Note: the PDK is modified. The flow below ran on ASAP7 with modified .lib files, in which the cells' delays, pin capacitances and power were randomly rescaled. The results are therefore not those of the original ASAP7. The other PDK files (.lef, .gds, wire RC) are unchanged.

<file path="config.mk">
export PLATFORM = asap7
export DESIGN_NAME = vga_frame_painter_flat
export DESIGN_NICKNAME = d
export VERILOG_FILES = /design/src/rtl/vga_frame_painter_if.sv /design/src/rtl/vga_frame_painter.sv /design/src/flat_wrapper.sv
export SDC_FILE = /design/constraint.sdc
export NUM_CORES = 1
export LEC_CHECK = 0
export BUFFER_PORTS_ARGS = -buffer_cell BUFx2_ASAP7_75t_R
export CAP_MARGIN = 20
export CORE_ASPECT_RATIO = 0.9
export CORE_UTILIZATION = 55
export CORNER = WC
export CTS_CLUSTER_SIZE = 16
export DETAILED_ROUTE_END_ITERATION = 7
export PLACE_DENSITY = 0.76
export RECOVER_POWER = 25
export SYNTH_ARGS = -nofsm -noshare
export SYNTH_HDL_FRONTEND = slang
export SYNTH_SLANG_ARGS = --single-unit
export WC_NLDM_LIB_FILES = /design/modified/asap7sc7p5t_AO_RVT_SS_nldm_211120.lib /design/modified/asap7sc7p5t_INVBUF_RVT_SS_nldm_220122.lib /design/modified/asap7sc7p5t_OA_RVT_SS_nldm_211120.lib /design/modified/asap7sc7p5t_SIMPLE_RVT_SS_nldm_211120.lib /design/modified/asap7sc7p5t_SEQ_RVT_SS_nldm_220123.lib
</file>
<file path="constraint.sdc">
# times in ps, capacitances in fF
create_clock -name clk -period 1350 [get_ports clk]
set_clock_uncertainty 15 [all_clocks]
set_input_delay 202.5 -clock clk [delete_from_list [all_inputs] [get_ports clk]]
set_output_delay 202.5 -clock clk [all_outputs]
set_load 5 [all_outputs]
</file>
<file path="src/rtl/vga_frame_painter_if.sv">
// ---------------------------------------------------------------------------
// vga_frame_painter_if
// Pixel-write bus between the frame painter and the VGA adapter.
//   x, y     : target pixel coordinates
//   color    : pixel colour
//   writeEn  : one-cycle write strobe; x/y/color are valid while it is high
// Modports: master (painter drives the bus), slave (adapter consumes it).
// ---------------------------------------------------------------------------
interface vga_frame_painter_if #(
    parameter int XW      = 9,
    parameter int YW      = 8,
    parameter int COLOR_W = 3
);
    logic [XW-1:0]      x;
    logic [YW-1:0]      y;
    logic [COLOR_W-1:0] color;
    logic               writeEn;

    modport master (output x, output y, output color, output writeEn);
    modport slave  (input  x, input  y, input  color, input  writeEn);
endinterface

</file>
<file path="src/rtl/vga_frame_painter.sv">
// ---------------------------------------------------------------------------
// vga_frame_painter
// On every V_SYNC falling edge paints one frame through the pixel-write bus:
// a full background from an external ROM, an optional NUM_DIGITS decimal
// readout of iValue from external glyph ROMs, then a clipped square cursor.
//
// Ports:
//   clk, iReset           clock, synchronous active-high reset
//   V_SYNC                vertical sync (active low); falling edge = frame start
//   iShowDigits, iValue   digit enable and value, latched at frame start
//   iMouseX, iMouseY      cursor centre, latched at frame start
//   oBgAddr / iBgPixel    background ROM (row-major, 1-cycle read latency)
//   oGlyphAddr / oGlyphDigit / iGlyphPixel  glyph ROM (1-cycle read latency)
//   pix                   pixel-write bus (x, y, color, writeEn)
//   oBusy                 frame in progress
//   oOverrun              one-cycle pulse when a frame start is dropped
//
// Build option: define VGA_GLYPH_TRANSPARENT_EN to suppress writes of black
// (zero) glyph pixels; the glyph phase keeps the same cycle count.
// ---------------------------------------------------------------------------
module vga_frame_painter #(
    parameter int H_RES        = 320,
    parameter int V_RES        = 240,
    parameter int COLOR_W      = 3,
    parameter int VALUE_W      = 12,
    parameter int NUM_DIGITS   = 4,
    parameter int GLYPH_W      = 18,
    parameter int GLYPH_H      = 18,
    parameter int DIGIT_X      = 120,
    parameter int DIGIT_Y      = 155,
    parameter int DIGIT_GAP    = 0,
    parameter int CURSOR_SIZE  = 4,
    parameter int CURSOR_COLOR = 0
) (
    input  logic                                 clk,
    input  logic                                 iReset,
    input  logic                                 V_SYNC,
    input  logic                                 iShowDigits,
    input  logic [VALUE_W-1:0]                   iValue,
    input  logic [$clog2(H_RES)-1:0]             iMouseX,
    input  logic [$clog2(V_RES)-1:0]             iMouseY,
    output logic [$clog2(H_RES*V_RES)-1:0]       oBgAddr,
    input  logic [COLOR_W-1:0]                   iBgPixel,
    output logic [$clog2(GLYPH_W*GLYPH_H)-1:0]   oGlyphAddr,
    output logic [3:0]                           oGlyphDigit,
    input  logic [COLOR_W-1:0]                   iGlyphPixel,
    vga_frame_painter_if.master                  pix,
    output logic                                 oBusy,
    output logic                                 oOverrun
);
    localparam int XW    = $clog2(H_RES);
    localparam int YW    = $clog2(V_RES);
    localparam int BGAW  = $clog2(H_RES * V_RES);
    localparam int GAW   = $clog2(GLYPH_W * GLYPH_H);
    localparam int GCW   = $clog2(GLYPH_W + 1);
    localparam int GRW   = $clog2(GLYPH_H + 1);
    localparam int CSW   = $clog2(CURSOR_SIZE + 1);
    localparam int DIW   = $clog2(NUM_DIGITS + 1);
    localparam int BCD_W = 4 * NUM_DIGITS;
    localparam int BCW   = $clog2(VALUE_W + 1);
    localparam int PITCH = GLYPH_W + DIGIT_GAP;
    localparam logic [63:0] MAX_VAL = 64'(10 ** NUM_DIGITS - 1);

    typedef enum logic [1:0] {ST_IDLE, ST_BG, ST_DIGITS, ST_CURSOR} state_t;
    typedef enum logic [1:0] {SRC_NONE, SRC_BG, SRC_GLYPH, SRC_CURSOR} src_t;

    // Digit i (0 = most significant); saturated values show all nines.
    function automatic logic [3:0] digit_at(input logic [BCD_W-1:0] b, input logic sat,
                                            input logic [DIW-1:0] idx);
        int lsb;
        lsb = (NUM_DIGITS - 1 - int'(idx)) * 4;
        return sat ? 4'd9 : b[lsb +: 4];
    endfunction

    // Index of the first digit to draw: leading zeros are skipped, the
    // least significant digit is always drawn.
    function automatic logic [DIW-1:0] first_digit(input logic [BCD_W-1:0] b, input logic sat);
        logic [DIW-1:0] f;
        f = DIW'(NUM_DIGITS - 1);
        for (int i = NUM_DIGITS - 2; i >= 0; i--) begin
            if (digit_at(b, sat, DIW'(i)) != 4'd0) f = DIW'(i);
        end
        return f;
    endfunction

    // One double-dabble step: add 3 to every digit >= 5, then shift in a bit.
    function automatic logic [BCD_W-1:0] dabble(input logic [BCD_W-1:0] b, input logic bit_in);
        logic [BCD_W-1:0] t;
        t = b;
        for (int k = 0; k < NUM_DIGITS; k++) begin
            if (t[4*k +: 4] >= 4'd5) t[4*k +: 4] = t[4*k +: 4] + 4'd3;
        end
        return {t[BCD_W-2:0], bit_in};
    endfunction

    state_t             r_state;
    logic               r_vsync_q, r_busy, r_overrun, r_show, r_dig_armed, r_sat;
    logic [XW-1:0]      r_px, r_mx;
    logic [YW-1:0]      r_py, r_my;
    logic [BGAW-1:0]    r_bg_addr;
    logic [GAW-1:0]     r_glyph_addr;
    logic [GCW-1:0]     r_gc;
    logic [GRW-1:0]     r_gr;
    logic [DIW-1:0]     r_dig_idx;
    logic [3:0]         r_glyph_digit;
    logic [15:0]        r_dig_x0;
    logic [CSW-1:0]     r_cc, r_cr;
    logic [VALUE_W-1:0] r_bin;
    logic [BCD_W-1:0]   r_bcd;
    logic [BCW-1:0]     r_bcd_cnt;
    logic [XW-1:0]      r_x;
    logic [YW-1:0]      r_y;
    logic               r_we;
    src_t               r_src;

    logic               w_frame_start, w_start, w_bcd_done;
    logic [DIW-1:0]     w_first;
    logic [15:0]        w_first_x0;
    logic               w_s0_valid, w_s0_we;
    src_t               w_s0_src;
    logic [XW-1:0]      w_s0_x;
    logic [YW-1:0]      w_s0_y;
    int                 w_cur_xi, w_cur_yi;
    logic [COLOR_W-1:0] w_color;
    logic               w_we;

    assign w_frame_start = r_vsync_q & ~V_SYNC;
    assign w_start       = w_frame_start & (r_state == ST_IDLE);
    assign w_bcd_done    = (r_bcd_cnt == BCW'(0));
    assign w_first       = first_digit(r_bcd, r_sat);
    assign w_first_x0    = 16'(DIGIT_X + int'(w_first) * PITCH);

    assign oBgAddr     = r_bg_addr;
    assign oGlyphAddr  = r_glyph_addr;
    assign oGlyphDigit = r_glyph_digit;
    assign oBusy       = r_busy;
    assign oOverrun    = r_overrun;
    assign pix.x       = r_x;
    assign pix.y       = r_y;
    assign pix.color   = w_color;
    assign pix.writeEn = w_we;

    // Sequential binary-to-BCD conversion, started at frame start.
    always_ff @(posedge clk) begin
        if (iReset) begin
            r_bin <= '0; r_bcd <= '0; r_bcd_cnt <= '0; r_sat <= 1'b0;
        end else if (w_start) begin
            r_bin     <= iValue;
            r_bcd     <= '0;
            r_bcd_cnt <= BCW'(VALUE_W);
            r_sat     <= (64'(iValue) > MAX_VAL);
        end else if (!w_bcd_done) begin
            r_bcd     <= dabble(r_bcd, r_bin[VALUE_W-1]);
            r_bin     <= r_bin << 1;
            r_bcd_cnt <= r_bcd_cnt - BCW'(1);
        end
    end

    // Frame FSM and stage-0 counters/addresses.
    always_ff @(posedge clk) begin
        if (iReset) begin
            r_state <= ST_IDLE; r_vsync_q <= 1'b1; r_busy <= 1'b0; r_overrun <= 1'b0;
            r_show <= 1'b0; r_mx <= '0; r_my <= '0; r_px <= '0; r_py <= '0;
            r_bg_addr <= '0; r_glyph_addr <= '0; r_gc <= '0; r_gr <= '0;
            r_dig_idx <= '0; r_glyph_digit <= 4'd0; r_dig_x0 <= 16'd0; r_dig_armed <= 1'b0;
            r_cc <= '0; r_cr <= '0;
        end else begin
            r_vsync_q <= V_SYNC;
            r_overrun <= w_frame_start & (r_state != ST_IDLE);
            r_busy    <= (r_state != ST_IDLE) | w_start;
            case (r_state)
                ST_IDLE: begin
                    if (w_start) begin
                        r_show <= iShowDigits; r_mx <= iMouseX; r_my <= iMouseY;
                        r_px <= '0; r_py <= '0; r_bg_addr <= '0;
                        r_state <= ST_BG;
                    end
                end
                ST_BG: begin
                    r_bg_addr <= r_bg_addr + BGAW'(1);
                    if (r_px == XW'(H_RES - 1)) begin
                        r_px <= '0;
                        if (r_py == YW'(V_RES - 1)) begin
                            r_py <= '0;
                            r_gc <= '0; r_gr <= '0; r_glyph_addr <= '0;
                            r_cc <= '0; r_cr <= '0;
                            // Digit selection is only trusted once conversion is done.
                            r_dig_armed   <= w_bcd_done;
                            r_dig_idx     <= w_first;
                            r_glyph_digit <= digit_at(r_bcd, r_sat, w_first);
                            r_dig_x0      <= w_first_x0;
                            r_state       <= r_show ? ST_DIGITS : ST_CURSOR;
                        end else begin
                            r_py <= r_py + YW'(1);
                        end
                    end else begin
                        r_px <= r_px + XW'(1);
                    end
                end
                ST_DIGITS: begin
                    if (!r_dig_armed) begin
                        if (w_bcd_done) begin
                            r_dig_armed   <= 1'b1;
                            r_dig_idx     <= w_first;
                            r_glyph_digit <= digit_at(r_bcd, r_sat, w_first);
                            r_dig_x0      <= w_first_x0;
                        end
                    end else begin
                        r_glyph_addr <= r_glyph_addr + GAW'(1);
                        if (r_gc == GCW'(GLYPH_W - 1)) begin
                            r_gc <= '0;
                            if (r_gr == GRW'(GLYPH_H - 1)) begin
                                r_gr <= '0;
                                r_glyph_addr <= '0;
                                if (r_dig_idx == DIW'(NUM_DIGITS - 1)) begin
                                    r_dig_armed <= 1'b0;
                                    r_state     <= ST_CURSOR;
                                end else begin
                                    r_dig_idx     <= r_dig_idx + DIW'(1);
                                    r_glyph_digit <= digit_at(r_bcd, r_sat, r_dig_idx + DIW'(1));
                                    r_dig_x0      <= r_dig_x0 + 16'(PITCH);
                                end
                            end else begin
                                r_gr <= r_gr + GRW'(1);
                            end
                        end else begin
                            r_gc <= r_gc + GCW'(1);
                        end
                    end
                end
                ST_CURSOR: begin
                    if (r_cc == CSW'(CURSOR_SIZE - 1)) begin
                        r_cc <= '0;
                        if (r_cr == CSW'(CURSOR_SIZE - 1)) begin
                            r_cr    <= '0;
                            r_state <= ST_IDLE;
                        end else begin
                            r_cr <= r_cr + CSW'(1);
                        end
                    end else begin
                        r_cc <= r_cc + CSW'(1);
                    end
                end
                default: r_state <= ST_IDLE;
            endcase
        end
    end

    // Stage 0: target pixel, source and write qualifier for the address issued now.
    always_comb begin
        w_s0_valid = 1'b0;
        w_s0_we    = 1'b0;
        w_s0_src   = SRC_NONE;
        w_s0_x     = '0;
        w_s0_y     = '0;
        // Cursor pixel in signed screen space so off-screen parts can be clipped.
        w_cur_xi   = int'(r_mx) - CURSOR_SIZE / 2 + int'(r_cc);
        w_cur_yi   = int'(r_my) - CURSOR_SIZE / 2 + int'(r_cr);
        case (r_state)
            ST_BG: begin
                w_s0_valid = 1'b1; w_s0_we = 1'b1; w_s0_src = SRC_BG;
                w_s0_x = r_px; w_s0_y = r_py;
            end
            ST_DIGITS: begin
                if (r_dig_armed) begin
                    w_s0_valid = 1'b1; w_s0_we = 1'b1; w_s0_src = SRC_GLYPH;
                    w_s0_x = XW'(int'(r_dig_x0) + int'(r_gc));
                    w_s0_y = YW'(DIGIT_Y + int'(r_gr));
                end else begin
                    w_s0_valid = 1'b0;
                end
            end
            ST_CURSOR: begin
                w_s0_valid = 1'b1; w_s0_src = SRC_CURSOR;
                w_s0_we = (w_cur_xi >= 0) && (w_cur_xi < H_RES) &&
                          (w_cur_yi >= 0) && (w_cur_yi < V_RES);
                w_s0_x = w_cur_xi[XW-1:0];
                w_s0_y = w_cur_yi[YW-1:0];
            end
            default: w_s0_valid = 1'b0;
        endcase
    end

    // Stage 1: register x/y/strobe so they line up with the ROM read data.
    always_ff @(posedge clk) begin
        if (iReset) begin
            r_x <= '0; r_y <= '0; r_we <= 1'b0; r_src <= SRC_NONE;
        end else begin
            r_x   <= w_s0_x;
            r_y   <= w_s0_y;
            r_we  <= w_s0_valid & w_s0_we;
            r_src <= w_s0_valid ? w_s0_src : SRC_NONE;
        end
    end

    // Colour source mux and final write strobe for stage 1.
    always_comb begin
        case (r_src)
            SRC_BG:     w_color = iBgPixel;
            SRC_GLYPH:  w_color = iGlyphPixel;
            SRC_CURSOR: w_color = COLOR_W'(CURSOR_COLOR);
            default:    w_color = '0;
        endcase
`ifdef VGA_GLYPH_TRANSPARENT_EN
        w_we = r_we & ~((r_src == SRC_GLYPH) && (iGlyphPixel == '0));
`else
        w_we = r_we;
`endif
    end
endmodule
</file>
<file path="src/flat_wrapper.sv">
// flat-port wrapper written by rule: the top's interface ports become plain ports
module vga_frame_painter_flat 
#(
    parameter int H_RES        = 320,
    parameter int V_RES        = 240,
    parameter int COLOR_W      = 3,
    parameter int VALUE_W      = 12,
    parameter int NUM_DIGITS   = 4,
    parameter int GLYPH_W      = 18,
    parameter int GLYPH_H      = 18,
    parameter int DIGIT_X      = 120,
    parameter int DIGIT_Y      = 155,
    parameter int DIGIT_GAP    = 0,
    parameter int CURSOR_SIZE  = 4,
    parameter int CURSOR_COLOR = 0
)
  (clk, iReset, V_SYNC, iShowDigits, iValue, iMouseX, iMouseY, oBgAddr, iBgPixel, oGlyphAddr, oGlyphDigit, iGlyphPixel, oBusy, oOverrun, pix_x, pix_y, pix_color, pix_writeEn);
  vga_frame_painter_if #(.COLOR_W(COLOR_W)) pix_i ();
  input  logic clk;
  input  logic iReset;
  input  logic V_SYNC;
  input  logic iShowDigits;
  input  logic [VALUE_W-1:0] iValue;
  input  logic [$clog2(H_RES)-1:0] iMouseX;
  input  logic [$clog2(V_RES)-1:0] iMouseY;
  output logic [$clog2(H_RES*V_RES)-1:0] oBgAddr;
  input  logic [COLOR_W-1:0] iBgPixel;
  output logic [$clog2(GLYPH_W*GLYPH_H)-1:0] oGlyphAddr;
  output logic [3:0] oGlyphDigit;
  input  logic [COLOR_W-1:0] iGlyphPixel;
  output logic oBusy;
  output logic oOverrun;
  output wire logic [$bits(pix_i.x)-1:0] pix_x;
  output wire logic [$bits(pix_i.y)-1:0] pix_y;
  output wire logic [$bits(pix_i.color)-1:0] pix_color;
  output wire logic [$bits(pix_i.writeEn)-1:0] pix_writeEn;
  assign pix_x = pix_i.x;
  assign pix_y = pix_i.y;
  assign pix_color = pix_i.color;
  assign pix_writeEn = pix_i.writeEn;
  vga_frame_painter #(.H_RES(H_RES), .V_RES(V_RES), .COLOR_W(COLOR_W), .VALUE_W(VALUE_W), .NUM_DIGITS(NUM_DIGITS), .GLYPH_W(GLYPH_W), .GLYPH_H(GLYPH_H), .DIGIT_X(DIGIT_X), .DIGIT_Y(DIGIT_Y), .DIGIT_GAP(DIGIT_GAP), .CURSOR_SIZE(CURSOR_SIZE), .CURSOR_COLOR(CURSOR_COLOR)) u_core (.clk(clk), .iReset(iReset), .V_SYNC(V_SYNC), .iShowDigits(iShowDigits), .iValue(iValue), .iMouseX(iMouseX), .iMouseY(iMouseY), .oBgAddr(oBgAddr), .iBgPixel(iBgPixel), .oGlyphAddr(oGlyphAddr), .oGlyphDigit(oGlyphDigit), .iGlyphPixel(iGlyphPixel), .pix(pix_i), .oBusy(oBusy), .oOverrun(oOverrun));
endmodule
</file>
<file path="asap7_excerpts/config.mk">
# Excerpt of asap7/config.mk
# The design's config.mk overrides what is set with ?=.
export DONT_USE_CELLS          = *x1p*_ASAP7* *xp*_ASAP7*
export DONT_USE_CELLS          += SDF* ICG*
export IO_PLACER_H             ?= M4
export IO_PLACER_V             ?= M5
export MIN_ROUTING_LAYER       ?= M2
export MIN_CLK_ROUTING_LAYER   ?= M4
export MAX_ROUTING_LAYER       ?= M7
</file>
<file path="asap7_excerpts/tech.lef">
# Excerpt of asap7/lef/asap7_tech_1x_201209.lef
LAYER M2
  TYPE ROUTING ;
  DIRECTION HORIZONTAL ;
  WIDTH 0.018 ;
  PITCH 0.045 0.036 ;
END M2
LAYER M3
  TYPE ROUTING ;
  DIRECTION VERTICAL ;
  PITCH 0.036 ;
  WIDTH 0.018 ;
END M3
LAYER M4
  TYPE ROUTING ;
  DIRECTION HORIZONTAL ;
  PITCH 0.048 ;
  WIDTH 0.024 ;
END M4
LAYER M5
  TYPE ROUTING ;
  DIRECTION VERTICAL ;
  PITCH 0.048 ;
  WIDTH 0.024 ;
END M5
LAYER M6
  TYPE ROUTING ;
  DIRECTION HORIZONTAL ;
  PITCH 0.064 ;
  WIDTH 0.032 ;
END M6
LAYER M7
  TYPE ROUTING ;
  DIRECTION VERTICAL ;
  PITCH 0.064 ;
  WIDTH 0.032 ;
  TYPE ROUTING ;
  DIRECTION VERTICAL ;
END M7
# Excerpt of asap7/lef/asap7sc7p5t_28_R_1x_220121a.lef
SITE asap7sc7p5t
  CLASS CORE ;
  SIZE 0.054 BY 0.270 ;
END asap7sc7p5t
</file>
<file path="asap7_excerpts/setRC.tcl">
# Excerpt of asap7/setRC.tcl
# kohm/um and fF/um, for estimates until the routed wires are extracted.
set_layer_rc -layer M2 -resistance 4.62311E-02 -capacitance 1.84542E-01
set_layer_rc -layer M3 -resistance 3.63251E-02 -capacitance 1.53955E-01
set_layer_rc -layer M4 -resistance 2.03083E-02 -capacitance 1.89434E-01
set_layer_rc -layer M5 -resistance 1.93005E-02 -capacitance 1.71593E-01
set_layer_rc -layer M6 -resistance 1.18619E-02 -capacitance 1.76146E-01
set_layer_rc -layer M7 -resistance 1.25311E-02 -capacitance 1.47030E-01
set_wire_rc -signal -resistance 3.23151E-02 -capacitance 1.73323E-01
set_wire_rc -clock -resistance 5.13971E-02 -capacitance 1.44549E-01
</file>
<file path="asap7_excerpts/modified/cells.lib">
/* Modified .lib (not the original ASAP7 values) */
/* Excerpt of the modified library that the flow read. Cells: for some kinds of gate, the type with
   the most total area after synthesis (run 1). It also covers part of the worst setup path after
   synthesis (run 1). Some of that path's arcs have their delay table, with only the index points
   near the path's slews and loads. Of an arc's conditions, only those that set its delay on the
   path are kept. The other tables are samples, cut to their first index points. Units and nominal
   conditions, the same in each file, are given once. Other cells, attributes and tables are
   omitted. */
/* /design/modified/asap7sc7p5t_AO_RVT_SS_nldm_211120.lib (modified) */
library (asap7sc7p5t_AO_RVT_SS_nldm_211120) {
  delay_model : table_lookup;
  capacitive_load_unit (1,ff);
  leakage_power_unit : "1pW";
  time_unit : "1ps";
  voltage_unit : "1V";
  nom_voltage : 0.63;
  lu_table_template (delay_template_7x7_x1) {
    variable_1 : input_net_transition;
    variable_2 : total_output_net_capacitance;
  }
  power_lut_template (power_template_7x7_x1) {
    variable_1 : input_transition_time;
    variable_2 : total_output_net_capacitance;
  }
  cell (AO21x1_ASAP7_75t_R) {
    area : 0.08748;
    leakage_power () {
      value : 2329.53;
    }
    pin (Y) {
      direction : output;
      function : "(A1 * A2) + (B)";
      max_capacitance : 46.08;
      internal_power () {
        related_pin : "B";
        when : "(!A1 * !A2)";
        rise_power (power_template_7x7_x1) {
          index_1 ("5, 10");
          index_2 ("0.72, 1.44");
          values ( \
            "0.0602742, 0.0622515", \
            "0.0585283, 0.060582" \
          );
        }
      }
    }
    pin (A1) {
      direction : input;
      capacitance : 0.632842;
    }
    pin (A2) {
      direction : input;
      capacitance : 0.64975;
    }
    pin (B) {
      direction : input;
      capacitance : 0.650843;
    }
  }
  cell (AO22x1_ASAP7_75t_R) {
    area : 0.13122;
    pin (Y) {
      direction : output;
      function : "(A1 * A2) + (B1 * B2)";
      max_capacitance : 46.08;
      timing () {
        related_pin : "A1";
        timing_sense : positive_unate;
        timing_type : combinational;
        when : "(A2 * !B1 * B2)";
        cell_fall (delay_template_7x7_x1) {
          index_1 ("5, 10");
          index_2 ("1.44, 2.88, 5.76");
          values ( \
            "44.9616, 53.8003, 69.5223", \
            "46.4888, 55.3822, 71.0985" \
          );
        }
      }
    }
    pin (A1) {
      direction : input;
      capacitance : 0.42732;
    }
    pin (A2) {
      direction : input;
      capacitance : 0.468235;
    }
    pin (B1) {
      direction : input;
      capacitance : 0.454866;
    }
    pin (B2) {
      direction : input;
      capacitance : 0.486319;
    }
  }
}
/* /design/modified/asap7sc7p5t_INVBUF_RVT_SS_nldm_220122.lib (modified) */
library (asap7sc7p5t_INVBUF_RVT_SS_nldm_211120) {
  lu_table_template (delay_template_7x7_x1) {
    variable_1 : input_net_transition;
    variable_2 : total_output_net_capacitance;
  }
  cell (BUFx2_ASAP7_75t_R) {
    area : 0.0729;
    leakage_power () {
      value : 2338.52;
    }
    pin (Y) {
      direction : output;
      function : "A";
      max_capacitance : 92.16;
      timing () {
        related_pin : "A";
        timing_sense : positive_unate;
        timing_type : combinational;
        cell_rise (delay_template_7x7_x1) {
          index_1 ("5, 10");
          index_2 ("1.44, 2.88, 5.76");
          values ( \
            "21.2342, 25.8432, 34.2479", \
            "22.8847, 27.5143, 35.8325" \
          );
        }
      }
    }
    pin (A) {
      direction : input;
      capacitance : 0.622995;
    }
  }
  cell (INVx1_ASAP7_75t_R) {
    area : 0.04374;
    leakage_power () {
      value : 622.299;
    }
    pin (Y) {
      direction : output;
      function : "!A";
      max_capacitance : 46.08;
      timing () {
        related_pin : "A";
        timing_sense : negative_unate;
        timing_type : combinational;
        cell_rise (delay_template_7x7_x1) {
          index_1 ("5, 10");
          index_2 ("0.72, 1.44, 2.88");
          values ( \
            "8.04818, 11.8449, 19.3417", \
            "9.48146, 13.3043, 20.8098" \
          );
        }
      }
    }
    pin (A) {
      direction : input;
      capacitance : 0.781334;
    }
  }
}
/* /design/modified/asap7sc7p5t_OA_RVT_SS_nldm_211120.lib (modified) */
library (asap7sc7p5t_OA_RVT_SS_nldm_211120) {
  lu_table_template (delay_template_7x7_x1) {
    variable_1 : input_net_transition;
    variable_2 : total_output_net_capacitance;
  }
  cell (OA211x2_ASAP7_75t_R) {
    area : 0.11664;
    leakage_power () {
      value : 1705.99;
    }
    pin (Y) {
      direction : output;
      function : "(A1 * B * C) + (A2 * B * C)";
      max_capacitance : 92.16;
      timing () {
        related_pin : "A1";
        timing_sense : positive_unate;
        timing_type : combinational;
        cell_rise (delay_template_7x7_x1) {
          index_1 ("5, 10");
          index_2 ("1.44, 2.88");
          values ( \
            "31.7805, 37.2611", \
            "32.946, 38.4131" \
          );
        }
      }
    }
    pin (A1) {
      direction : input;
      capacitance : 0.669727;
    }
    pin (A2) {
      direction : input;
      capacitance : 0.712476;
    }
    pin (B) {
      direction : input;
      capacitance : 0.540114;
    }
    pin (C) {
      direction : input;
      capacitance : 0.555231;
    }
  }
}
/* /design/modified/asap7sc7p5t_SIMPLE_RVT_SS_nldm_211120.lib (modified) */
library (asap7sc7p5t_SIMPLE_RVT_SS_nldm_211120) {
  lu_table_template (delay_template_7x7_x1) {
    variable_1 : input_net_transition;
    variable_2 : total_output_net_capacitance;
  }
  power_lut_template (power_template_7x7_x1) {
    variable_1 : input_transition_time;
    variable_2 : total_output_net_capacitance;
  }
  cell (AND2x2_ASAP7_75t_R) {
    area : 0.08748;
    leakage_power () {
      value : 2168.12;
    }
    pin (Y) {
      direction : output;
      function : "(A * B)";
      max_capacitance : 92.16;
      timing () {
        related_pin : "A";
        timing_sense : positive_unate;
        timing_type : combinational;
        cell_rise (delay_template_7x7_x1) {
          index_1 ("5, 10, 20");
          index_2 ("1.44, 2.88");
          values ( \
            "16.149, 19.3871", \
            "16.9628, 20.1993", \
            "18.4578, 21.6842" \
          );
        }
      }
    }
    pin (A) {
      direction : input;
      capacitance : 0.438546;
    }
    pin (B) {
      direction : input;
      capacitance : 0.48058;
    }
  }
  cell (FAx1_ASAP7_75t_R) {
    area : 0.20412;
    leakage_power () {
      value : 4368.59;
    }
    pin (CON) {
      direction : output;
      function : "(!A * !B) + (!A * !CI) + (!B * !CI)";
      max_capacitance : 46.08;
      timing () {
        related_pin : "A";
        timing_sense : negative_unate;
        timing_type : combinational;
        cell_rise (delay_template_7x7_x1) {
          index_1 ("5, 10, 20");
          index_2 ("0.72, 1.44");
          values ( \
            "29.8948, 39.4585", \
            "31.6411, 41.234", \
            "34.7256, 44.3526" \
          );
        }
      }
    }
    pin (SN) {
      direction : output;
      function : "(A * B * !CI) + (A * !B * CI) + (!A * B * CI) + (!A * !B * !CI)";
      max_capacitance : 46.08;
    }
    pin (A) {
      direction : input;
      capacitance : 1.83275;
    }
    pin (B) {
      direction : input;
      capacitance : 2.00535;
    }
    pin (CI) {
      direction : input;
      capacitance : 1.52175;
    }
  }
  cell (NAND2x1_ASAP7_75t_R) {
    area : 0.08748;
    leakage_power () {
      value : 1101.49;
    }
    pin (Y) {
      direction : output;
      function : "(!A) + (!B)";
      max_capacitance : 46.08;
      timing () {
        related_pin : "A";
        timing_sense : negative_unate;
        timing_type : combinational;
        cell_rise (delay_template_7x7_x1) {
          index_1 ("5, 10, 20");
          index_2 ("0.72, 1.44");
          values ( \
            "10.7183, 14.1169", \
            "11.8956, 15.3234", \
            "14.4288, 17.8358" \
          );
        }
      }
      internal_power () {
        related_pin : "B";
        rise_power (power_template_7x7_x1) {
          index_1 ("5, 10, 20");
          index_2 ("0.72, 1.44");
          values ( \
            "0.0913521, 0.0942094", \
            "0.0876002, 0.091178", \
            "0.0846868, 0.0866167" \
          );
        }
      }
    }
    pin (A) {
      direction : input;
      capacitance : 1.33185;
    }
    pin (B) {
      direction : input;
      capacitance : 1.3312;
    }
  }
  cell (NOR2x1_ASAP7_75t_R) {
    area : 0.08748;
    leakage_power () {
      value : 1609.51;
    }
    pin (Y) {
      direction : output;
      function : "(!A * !B)";
      max_capacitance : 46.08;
      timing () {
        related_pin : "A";
        timing_sense : negative_unate;
        timing_type : combinational;
        cell_rise (delay_template_7x7_x1) {
          index_1 ("5, 10, 20");
          index_2 ("0.72, 1.44");
          values ( \
            "10.3191, 13.7602", \
            "11.5268, 14.9934", \
            "13.6176, 17.1101" \
          );
        }
      }
    }
    pin (A) {
      direction : input;
      capacitance : 1.27868;
    }
    pin (B) {
      direction : input;
      capacitance : 1.29969;
    }
  }
  cell (OR3x1_ASAP7_75t_R) {
    area : 0.08748;
    leakage_power () {
      value : 1778.58;
    }
    pin (Y) {
      direction : output;
      function : "(A) + (B) + (C)";
      max_capacitance : 46.08;
      timing () {
        related_pin : "A";
        timing_sense : positive_unate;
        timing_type : combinational;
        cell_rise (delay_template_7x7_x1) {
          index_1 ("5, 10, 20");
          index_2 ("0.72, 1.44, 2.88");
          values ( \
            "12.7055, 15.9243, 22.0921", \
            "13.8574, 17.092, 23.2888", \
            "16.1544, 19.3719, 25.4983" \
          );
        }
      }
    }
    pin (A) {
      direction : input;
      capacitance : 0.593113;
    }
    pin (B) {
      direction : input;
      capacitance : 0.551775;
    }
    pin (C) {
      direction : input;
      capacitance : 0.552338;
    }
  }
  cell (XNOR2x2_ASAP7_75t_R) {
    area : 0.16038;
    leakage_power () {
      value : 3903.15;
    }
    pin (Y) {
      direction : output;
      function : "(A * B) + (!A * !B)";
      max_capacitance : 92.16;
      timing () {
        related_pin : "A";
        timing_sense : positive_unate;
        timing_type : combinational;
        when : "B";
        cell_rise (delay_template_7x7_x1) {
          index_1 ("5, 10");
          index_2 ("1.44, 2.88, 5.76");
          values ( \
            "21.5914, 25.576, 32.4609", \
            "22.4874, 26.4735, 33.359" \
          );
        }
      }
    }
    pin (A) {
      direction : input;
      capacitance : 0.983388;
    }
    pin (B) {
      direction : input;
      capacitance : 0.936082;
    }
  }
}
/* /design/modified/asap7sc7p5t_SEQ_RVT_SS_nldm_220123.lib (modified) */
library (asap7sc7p5t_SEQ_RVT_SS_nldm_220123) {
  lu_table_template (delay_template_7x7) {
    variable_1 : input_net_transition;
    variable_2 : total_output_net_capacitance;
  }
  power_lut_template (passive_power_template_7x1) {
    variable_1 : input_transition_time;
  }
  cell (DFFHQNx1_ASAP7_75t_R) {
    area : 0.2916;
    leakage_power () {
      value : 3400.1;
    }
    pin (QN) {
      direction : output;
      function : "IQN";
      max_capacitance : 46.08;
      timing () {
        related_pin : "CLK";
        timing_sense : non_unate;
        timing_type : rising_edge;
        cell_rise (delay_template_7x7) {
          index_1 ("5, 10, 20");
          index_2 ("0.72, 1.44");
          values ( \
            "51.6701, 57.401", \
            "53.0254, 58.7524", \
            "55.7855, 61.5088" \
          );
        }
      }
    }
    pin (CLK) {
      direction : input;
      capacitance : 0.46897;
      internal_power () {
        when : "(!D * !QN)";
        fall_power (passive_power_template_7x1) {
          index_1 ("5, 10, 20");
          values ( \
            "0.297859, 0.296471, 0.293767" \
          );
        }
      }
    }
    pin (D) {
      direction : input;
      capacitance : 0.550962;
    }
    ff (IQN,IQNN) {
      clocked_on : "CLK";
      next_state : "!D";
    }
  }
}
</file>
The following results are with the modified .lib, not the original.
==> Use of the excerpt's cells after synthesis (run 1) <==
{ "synth_cell_usage": {"columns": ["lib_cell", "n", "total_area_um2"], "rows": [
  ["DFFHQNx1", 150, 43.740],
  ["AO21x1", 87, 7.611],
  ["NAND2x1", 79, 6.911],
  ["OA211x2", 58, 6.765],
  ["INVx1", 119, 5.205],
  ["BUFx2", 66, 4.811],
  ["OR3x1", 52, 4.549],
  ["AND2x2", 50, 4.374],
  ["XNOR2x2", 27, 4.330],
  ["NOR2x1", 42, 3.674],
  ["FAx1", 6, 1.225],
  ["AO22x1", 7, 0.919],
  ["types not in the excerpt (28)", 279, 32.309],
  ["all cells", 1022, 126.423]
]} }

==> Worst setup path after synthesis (run 1), arc by arc <==
Ideal clock, no wire load.
{ "synth_path_start": {"kind": "input -> output", "port_arrival_ps": 202.5} }
{ "synth_arcs": {"columns": ["lib_cell", "arc", "edge_in_out", "input_transition_ps", "output_load_fF", "arc_delay_ps", "out_arrival_ps"], "rows": [
  ["AO22x1", "A1 -> Y", "fall -> fall", 0.0, 5.00, 63.8, 266.3]
]} }
{ "synth_capture": {"arrival_time_ps": 266.3, "required_ps": 1132.5, "slack_ps": 866.2} }

The following results are with the modified .lib, not the original.
==> flow_metrics.py, run 1 <==
metrics = {
    "outcome": {
        "status": "finished clean",
    },
    "pwr": {
        "ir_drop_mv": 1.34,
        "p_leak_nw": 1990,
        "p_per_area_nw_per_um2": 2960,
    },
    "detailed_routing": {
        "route.m4.wl_um": 295,
        "avgViaCountPerCell": 7.67,
        "post_drt_wl_per_cell_um": 2.09,
        "vias": 9054,
        "firstDrtPassIters": 4,
        "routed-wl-m3_mm": 1.13,
        "m2_length_um": 999,
        "post-route-drc-count": 0,
        "highest_layer": "M5",
        "ant_nets": 0,
        "finalWirelength_mm": 2.46,
        "drt_iter0_drc": 315,
    },
    "placed_design": {
        "dp_slack_ps": 705,
        "io_buffers": 91,
        "placed_area_um2": 131,
        "gp_congestion": 0.582,
        "hpwl_mm": 1.79,
    },
    "setup_path": {
        "worstSetupEndpointType": "register",
        "crit_chain": "INVx1 -> AND3x1 -> AO32x1 -> NOR3x1 -> AO21x1 -> OA211x2",
        "path_class": "reg2reg",
        "critical_path.max_fanout": 24,
        "cp-start-kind": "register",
        "slowest_stage": "DFFHQNx1",
        "cp.required_ps": 1439,
        "crit_path_max_incr_delay_ps": 123,
        "crit_arrival_ps": 739,
    },
    "floorplanning": {
        "die_y_um": 16.4,
        "core_um2": 224,
        "pin_count": 92,
        "die_area_um2": 295,
        "rows": 52,
        "die_x_um": 18.0,
        "start_util_pct": 56.5,
    },
    "timing": {
        "drv_slew": 0,
        "rsz0062_at_grt": "false",
        "max_freq_ghz": 1.54,
        "hold_ws_ps": 53.1,
        "fin_setup_tns_ps": 0,
        "tightestPinTransition_ps": 256,
        "period_minus_slack_ps": 649,
        "fin_ws_ps": 701,
        "hold_viol": 0,
        "fin_crit_sh_pct": 48.1,
        "setup_viol_count_final": 0,
        "slew_headroom_pct": 20.0,
    },
    "clock_tree": {
        "ctsResizeCount": 0,
        "cts_tree": "done",
        "clkTransAtPathRegs_ps": 20,
        "numCtsBuffers": 17,
        "cts_setup_buffers": 0,
        "holdBufCountCts": 0,
        "clock_sinks": 150,
        "htreeDepth": 4,
        "clock_path_buffers": 2,
        "cts-root-buf": "BUFx4",
        "clk_latency_ps": 116,
    },
    "synthesis": {
        "syn_nets": 1067,
        "synth-main-ff-cell": "DFFHQNx1",
        "synth.avg_cell_area_um2": 0.124,
        "synth.distinct_cells": 40,
        "ys_seq_area_share_pct": 34.6,
        "synth_top_area_share_pct": 34.6,
        "synth_common_cells": "DFFHQNx1 (150), INVx1 (119), AO21x1 (87)",
        "synth_area_um2": 126,
        "synthCells": 1022,
        "yosysWarnings": 1,
        "synth_area_leaders": "DFFHQNx1 (35%), AO21x1 (6.0%), NAND2x1 (5.5%)",
        "yosysMostFrequentCell": "DFFHQNx1",
        "synth_largest_area_cell": "DFFHQNx1",
        "ys_seq_elements": 150,
        "async_flop_share_pct": 0,
    },
    "finish": {
        "diodes": 0,
        "area_delta_synth_final_pct": 7.75,
        "fin_nets": 1109,
        "fin_area_um2": 136,
        "drive_gt1_share_pct": 34.2,
    },
    "global_route": {
        "overflow": 0,
        "grt_util_all_layers_pct": 10.1,
        "grt_pass1_wl_mm": 3.89,
        "grt_max_degree": 52,
        "first_global_vias": 7993,
    },
    "flow_run": {
        "maxCapViolations": 0,
    },
    "worst_hold_path": {
        "holdCritPathClass": "reg2reg",
    },
}
## layout by cell type, fill, tap and decap left out, types with 21 or more instances in the layout
cell type	n
AND2x2	50
AND3x1	31
AO21x1	87
AOI21x1	28
BUFx10	23
BUFx2	101
DFFHQNx1	150
INVx1	119
NAND2x1	79
NOR2x1	42
OA211x2	58
OA21x2	35
OAI21x1	21
OR2x2	32
OR3x1	52
XNOR2x2	27
## power breakdown
part	leakage (nW)	internal, W	switching, W	total [W]
Sequential	420	0.0000902	0.0000296	0.000120
Clock	137	0.0000381	0.0000422	0.0000804
Combinational	1430	0.0000761	0.000126	0.000203
Total	1990	0.000204	0.000197	0.000404
## sequential cells by signal, indices dropped and copies added (netlist names), 9 cells and up
name and cells:
u_core.r_px 9, u_core.r_bin 12, u_core.r_mx 9, u_core.pix.x 9, u_core.oGlyphAddr 9, u_core.oBgAddr 17
u_core.r_bcd 16
## logic make-up (layout without fill, tap and decap cells)
group | count (synthesis) | count (layout) | share of synthesized area [%]
compound gates | 288 | 288 | 25.7
xor+xnor | 38 | 38 | 4.82
fa+ha+maj | 7 | 7 | 1.07
buf+inv | 195 | 249 | 8.85
flops | 150 | 150 | 34.6
simple gates | 344 | 344 | 24.9
## worst max-delay path: cells and delay by family (launching register included)
kind                   cells  cell delay, ps
AND/OR/NAND/NOR            2             184
flip-flops                 1             123
buffers and inverters      1             116
AO/OA/AOI/OAI              3             192
## area by class of cell
type,count,area [um^2]
fillers,1199,87.4
multi-input cells,677,71.5
flip-flops and latches,150,43.7
repair buffers,99,7.22
clock buffers,28,5.29
inverters,119,5.21
well taps,104,3.03
clock inverters,3,0.233
## routing by layer
layer	GRT usage, %	up-vias
M5	1.85	0
M7	0	-
M6	0	0
M1	-	3604
M3	18.3	529
M4	3.82	50
M2	25.5	4871
## through the flow
step                      total power [W]  cells  util [%]
after global placement           0.000323   1149      58.4
final                            0.000404   1180      60.9
after CTS                        0.000404   1180      60.9
after global routing             0.000419   1180      60.9
after detailed placement         0.000324   1149      58.4
after floorplan                  0.000305   1022         -
## worst paths after layout
| path | start | end | slack [ps] | depth (start not counted) |
|---|---|---|---|---|
| min reg2reg | u_core.r_bcd_cnt[0]$_SDFFE_PP0N_ | u_core.r_bcd_cnt[0]$_SDFFE_PP0N_ | 53 | 1 |
| max reg2reg | u_core.r_state[1]$_SDFFE_PP0P_ | u_core.r_dig_x0[1]$_SDFFE_PP0P_ | 701 | 6 |
| max | u_core.r_state[1]$_SDFFE_PP0P_ | u_core.r_dig_x0[1]$_SDFFE_PP0P_ | 701 | 6 |
| min | u_core.r_bcd_cnt[0]$_SDFFE_PP0N_ | u_core.r_bcd_cnt[0]$_SDFFE_PP0N_ | 53 | 1 |
Note: power is estimated with default switching activity, not from simulation.
==> inputs of run 2 (changes only) <==
==> constraint.sdc (replaced) <==
# times in ps, capacitances in fF
create_clock -name clk -period 680 [get_ports clk]
set_clock_uncertainty 15 [all_clocks]
set_input_delay 102 -clock clk [delete_from_list [all_inputs] [get_ports clk]]
set_output_delay 102 -clock clk [all_outputs]
set_load 5 [all_outputs]
The following results are with the modified .lib, not the original.
==> flow_metrics.py, run 2 (synthesis results as in run 1) <==
metrics = {
    "pwr": {
        "p_leak_nw": 1980,
        "ir_drop_mv": 2.24,
        "p_per_area_nw_per_um2": 5840,
        "p_total_w": 0.000795,
    },
    "finish": {
        "diodes": 0,
        "area_delta_synth_final_pct": 7.67,
        "fillerInstances": 1191,
        "instances_no_fill": 1186,
        "fin_nets": 1114,
        "drive_gt1_share_pct": 34.6,
        "final_util_pct": 60.9,
        "final_common_cell": "DFFHQNx1",
        "largest_reg_flops": 17,
        "final_cell_mix": "DFFHQNx1 (150), INVx1 (119), BUFx2 (100)",
    },
    "setup_path": {
        "path_class": "reg2reg",
        "slowest_stage": "FAx1",
        "crit_top_cell": "FAx1",
        "worstSetupEndpointType": "register",
        "critical_path.max_fanout": 6,
        "crit_path_max_incr_delay_ps": 104,
        "crit_chain": "OR2x2 -> FAx1 -> INVx1 -> FAx1 -> NOR2x1 -> OA22x2 -> OR4x1 -> OA211x2 -> OA21x2",
        "cp.required_ps": 771,
        "cp-start-kind": "register",
        "crit_arrival_ps": 608,
    },
    "placed_design": {
        "gp_congestion": 0.575,
        "hpwl_mm": 1.84,
        "io_buffers": 91,
        "dp.cells": 1153,
    },
    "timing": {
        "setup_viol_count_final": 0,
        "hold_viol": 0,
        "drv_slew": 41,
        "rsz0062_at_grt": "false",
        "tightestPinTransition_ps": 413,
        "slew_headroom_pct": -29.2,
        "fin_crit_sh_pct": 76.1,
        "fin_setup_tns_ps": 0,
        "max_freq_ghz": 1.93,
        "hold_ws_ps": 8.93,
        "period_minus_slack_ps": 517,
    },
    "detailed_routing": {
        "firstDrtPassIters": 4,
        "drt_iter0_drc": 281,
        "post-route-drc-count": 0,
        "vias": 9180,
        "post_drt_wl_per_cell_um": 2.14,
        "finalWirelength_mm": 2.54,
        "ant_nets": 0,
        "avgViaCountPerCell": 7.74,
    },
    "floorplanning": {
        "rows": 52,
        "die_area_um2": 295,
        "die_x_um": 18.0,
        "core_um2": 224,
        "pin_count": 92,
        "start_util_pct": 56.5,
        "die_y_um": 16.4,
    },
    "clock_tree": {
        "cts-root-buf": "BUFx4",
        "ctsResizeCount": 0,
        "clock_sinks": 150,
        "numCtsBuffers": 17,
        "holdBufCountCts": 0,
        "clock_path_buffers": 2,
        "cts_setup_buffers": 0,
        "cts_tree": "done",
        "htreeDepth": 4,
        "clkTransAtPathRegs_ps": 21,
        "clk_latency_ps": 117,
    },
    "global_route": {
        "overflow": 0,
        "first_global_vias": 8129,
        "grt_util_all_layers_pct": 10.5,
        "grt_max_degree": 45,
        "grt_pass1_wl_mm": 4.04,
    },
    "outcome": {
        "violations": "slew limit",
        "status": "finished, violations left",
    },
    "flow_run": {
        "maxCapViolations": 0,
    },
    "worst_hold_path": {
        "holdCritPathClass": "in2reg",
    },
}
==> run 2: cell types whose count changed in the layout (fill, tap and decap cells not counted), sizes merged <==
cell,before,now
BUF,127,124
INV,122,131
==> run 2: path summary, 6_finish.rpt <==
kind,start,endpoint,slack [ps],cells after the start
max,u_core.r_cr[0]$_SDFFE_PP0P_,u_core.pix.writeEn$_SDFF_PP0_,163,9
min,V_SYNC,u_core.oOverrun$_SDFF_PP0_,9,3
max reg2reg,u_core.r_cr[0]$_SDFFE_PP0P_,u_core.pix.writeEn$_SDFF_PP0_,163,9
min reg2reg,u_core.r_py[7]$_SDFFE_PP0P_,u_core.r_py[7]$_SDFFE_PP0P_,49,1
==> run 2: layout make-up <==
| class | count | area [um^2] | share of cell area [%] |
|---|---|---|---|
| Timing Repair Buffer | 104 | 7.70 | 5.66 |
| Multi-Input combinational cell | 677 | 71.5 | 52.5 |
| Tap cell | 104 | 3.03 | 2.23 |
| Inverter | 119 | 5.21 | 3.82 |
| Clock inverter | 12 | 0.991 | 0.728 |
| Clock buffer | 20 | 3.95 | 2.90 |
| Sequential cell | 150 | 43.7 | 32.1 |
==> run 2: metrics by stage <==
stage	instance area, um^2	setup slack, ps
floorplan	126	198
global placement	131	180
detailed placement	131	174
CTS	136	170
global route	136	154
finish	136	163
==> run 2: routing by layer <==
| metal | GRT usage, % | part of all wire [%] | routed length (um) |
|---|---|---|---|
| M2 | 26.9 | 41 | 1030 |
| M4 | 4.24 | 13 | 337 |
| M5 | 1.56 | 1.6 | 40 |
| M3 | 18.7 | 44 | 1130 |
| M7 | 0 | 0 | 0 |
| M6 | 0 | 0 | 0 |
==> run 2: power by group <==
group	internal [W]	leakage (nW)	switching, W
Clock	0.0000610	115	0.0000929
Sequential	0.000179	420	0.0000591
Combinational	0.000152	1440	0.000250
Total	0.000392	1980	0.000402
==> run 2: critical path: cells and delay by family, from the launching register on <==
family | cells | cell delay, ps
AOI/OAI and AO/OA | 3 | 118
DFF | 1 | 84
and+or+nand+nor | 3 | 128
adders and majority gates | 2 | 137
buffers and inverters | 1 | 24
==> inputs of run 3 (changes only) <==
--- a/config.mk
+++ b/config.mk
@@ -5,14 +5,15 @@
 export SDC_FILE = /design/constraint.sdc
 export NUM_CORES = 1
 export LEC_CHECK = 0
+export ABC_AREA = 1
 export BUFFER_PORTS_ARGS = -buffer_cell BUFx2_ASAP7_75t_R
 export CAP_MARGIN = 20
 export CORE_ASPECT_RATIO = 0.9
-export CORE_UTILIZATION = 55
+export CORE_UTILIZATION = 54
 export CORNER = WC
 export CTS_CLUSTER_SIZE = 16
 export DETAILED_ROUTE_END_ITERATION = 7
-export PLACE_DENSITY = 0.76
+export PLACE_DENSITY = 0.78
 export RECOVER_POWER = 25
 export SYNTH_ARGS = -nofsm -noshare
 export SYNTH_HDL_FRONTEND = slang
==> constraint.sdc (replaced) <==
# times in ps, capacitances in fF
create_clock -name clk -period 470 [get_ports clk]
set_clock_uncertainty 15 [all_clocks]
set_input_delay 70.5 -clock clk [delete_from_list [all_inputs] [get_ports clk]]
set_output_delay 70.5 -clock clk [all_outputs]
set_load 5 [all_outputs]
The following results are with the modified .lib, not the original.
==> flow_metrics.py, run 3 <==
metrics = {
    "synthesis": {
        "synth.distinct_cells": 44,
        "ys_seq_elements": 150,
        "synth_area_leaders": "DFFHQNx1 (34%), AND3x1 (8.5%), NAND2x1 (6.8%)",
        "ys_seq_area_share_pct": 34.4,
        "async_flop_share_pct": 0,
        "yosysMostFrequentCell": "INVx1",
        "synth.avg_cell_area_um2": 0.118,
        "synth_area_um2": 127,
        "synth-main-ff-cell": "DFFHQNx1",
        "synth_top_area_share_pct": 34.4,
        "synth_common_cells": "INVx1 (156), DFFHQNx1 (150), AND3x1 (123)",
        "yosysWarnings": 1,
        "syn_nets": 1119,
        "synthCells": 1074,
        "synth_largest_area_cell": "DFFHQNx1",
    },
    "clock_tree": {
        "cts_tree": "done",
        "clk_latency_ps": 117,
        "htreeDepth": 4,
        "numCtsBuffers": 17,
        "clock_path_buffers": 2,
        "cts-root-buf": "BUFx4",
        "clock_sinks": 150,
        "clkTransAtPathRegs_ps": 22,
    },
    "worst_hold_path": {
        "holdCritPathClass": "in2reg",
    },
    "timing": {
        "fin_setup_tns_ps": 0,
        "max_freq_ghz": 2.25,
        "period_minus_slack_ps": 444,
        "rsz0062_at_grt": "false",
        "setup_viol_count_final": 0,
        "fin_crit_sh_pct": 94.5,
        "slew_headroom_pct": 50.0,
        "hold_viol": 0,
        "tightestPinTransition_ps": 160,
        "drv_slew": 0,
    },
    "pwr": {
        "ir_drop_mv": 4.20,
        "p_total_w": 0.00134,
        "p_per_area_nw_per_um2": 9420,
        "p_leak_nw": 1980,
    },
    "setup_path": {
        "cp-start-kind": "register",
        "crit_arrival_ps": 523,
        "crit_path_max_incr_delay_ps": 73,
        "path_class": "reg2reg",
        "crit_chain": "INVx1 -> NAND2x1 -> FAx1 -> FAx1 -> INVx1 -> NAND2x1 -> OAI21x1 -> AND3x1 -> AND2x2 -> XOR2x2 -> OA21x2 -> AOI21x1",
        "worstSetupEndpointType": "register",
        "critical_path.max_fanout": 4,
        "slowest_stage": "DFFHQNx1",
        "cp.required_ps": 548,
    },
    "detailed_routing": {
        "drt_iter0_drc": 251,
        "firstDrtPassIters": 6,
        "routed-wl-m3_mm": 1.16,
        "route.m4.wl_um": 258,
        "post-route-drc-count": 0,
        "avgViaCountPerCell": 7.05,
        "vias": 9325,
        "finalWirelength_mm": 2.46,
        "post_drt_wl_per_cell_um": 1.86,
        "ant_nets": 0,
        "m2_length_um": 983,
    },
    "floorplanning": {
        "die_x_um": 18.2,
        "start_util_pct": 55.0,
        "die_area_um2": 301,
        "pin_count": 92,
        "die_y_um": 16.6,
        "rows": 53,
        "core_um2": 231,
    },
    "finish": {
        "final_common_cell": "INVx1",
        "area_delta_synth_final_pct": 11.9,
        "final_cell_mix": "INVx1 (158), BUFx2 (156), DFFHQNx1 (150)",
        "fillerInstances": 1229,
        "diodes": 0,
        "final_util_pct": 61.6,
        "fin_area_um2": 142,
        "largest_reg_flops": 17,
        "instances_no_fill": 1322,
        "fin_nets": 1249,
        "drive_gt1_share_pct": 36.0,
    },
    "global_route": {
        "grt_pass1_wl_mm": 3.97,
        "first_global_vias": 8564,
        "grt_max_degree": 27,
        "grt_util_all_layers_pct": 9.93,
        "overflow": 0,
    },
    "flow_run": {
        "maxCapViolations": 0,
    },
    "placed_design": {
        "io_buffers": 91,
        "hpwl_mm": 1.84,
        "placed_area_um2": 134,
        "dp.cells": 1245,
        "gp_congestion": 0.597,
    },
    "outcome": {
        "status": "finished clean",
    },
}
run 3: power by group:
part           internal [W]  switching, W
Sequential         0.000266     0.0000704
Combinational      0.000275      0.000509
Clock             0.0000849      0.000134
run 3: repair_timing:
item,CTS,global route
resized for setup,0,0
endpoints found under the hold margin,33,1
hold buffers,45,1
setup buffers,0,0
run 3: cell families (layout without fill, tap and decap cells):
logic type / after synthesis / after routing / synth area share [%]
DFF: 150 / 150 / 34.4
xor gates and xnor gates: 33 / 33 / 4.16
buffers and inverters: 224 / 366 / 10.1
AOI/OAI and AO/OA: 239 / 239 / 20.4
and+or+nand+nor: 422 / 422 / 30.0
adders and majority gates: 6 / 6 / 0.963
run 3: final cells by class:
cell class,instances,area [um^2],share of cell area (%)
Timing Repair Buffer,161,12.0,8.42
Tap cell,106,3.09,2.17
Inverter,174,8.06,5.67
Sequential cell,150,43.7,30.7
Clock buffer,19,3.78,2.65
Clock inverter,12,0.991,0.697
Multi-Input combinational cell,700,70.6,49.6
run 3: metrics by stage:
stage | hold WS (ps) | worst slack [ps]
detailed placement | 47.8 | 32.6
global placement | 47.4 | 39.2
floorplan | 45.7 | 32.6
finish | 6.39 | 25.8
CTS | 2.41 | 27.4
global route | 0.482 | 10.9
run 3: metal layers:
| metal | global-route usage (%) | share of wire, % | vias to the layer above |
|---|---|---|---|
| M4 | 3.23 | 10 | 79 |
| M6 | 0 | 0 | 0 |
| M1 | - | - | 3789 |
| M2 | 24.3 | 40 | 4924 |
| M5 | 2.14 | 2.2 | 0 |
| M3 | 18.9 | 47 | 533 |
| M7 | 0 | 0 | - |
run 3: critical path, delay by kind of cell, from the launching register on:
family	cells	cell delay, ps
xor gates and xnor gates	1	26
buffers and inverters	2	65
DFF	1	73
AOI/OAI and AO/OA	3	65
adders and majority gates	2	89
and+or+nand+nor	4	87
run 3: path summary, 6_finish.rpt:
kind / startpoint / to / slack (ps) / depth (start not counted)
setup / recovery: u_core.r_gc[1]$_SDFFE_PP0P_ / u_core.pix.x[8]$_SDFF_PP0_ / 26 / 12
hold / removal: iShowDigits / u_core.r_show$_SDFFE_PP0P_ / 6 / 3
setup reg to reg: u_core.r_gc[1]$_SDFFE_PP0P_ / u_core.pix.x[8]$_SDFF_PP0_ / 26 / 12
hold reg to reg: u_core.r_bcd_cnt[0]$_SDFFE_PP0N_ / u_core.r_bcd_cnt[0]$_SDFFE_PP0N_ / 48 / 1
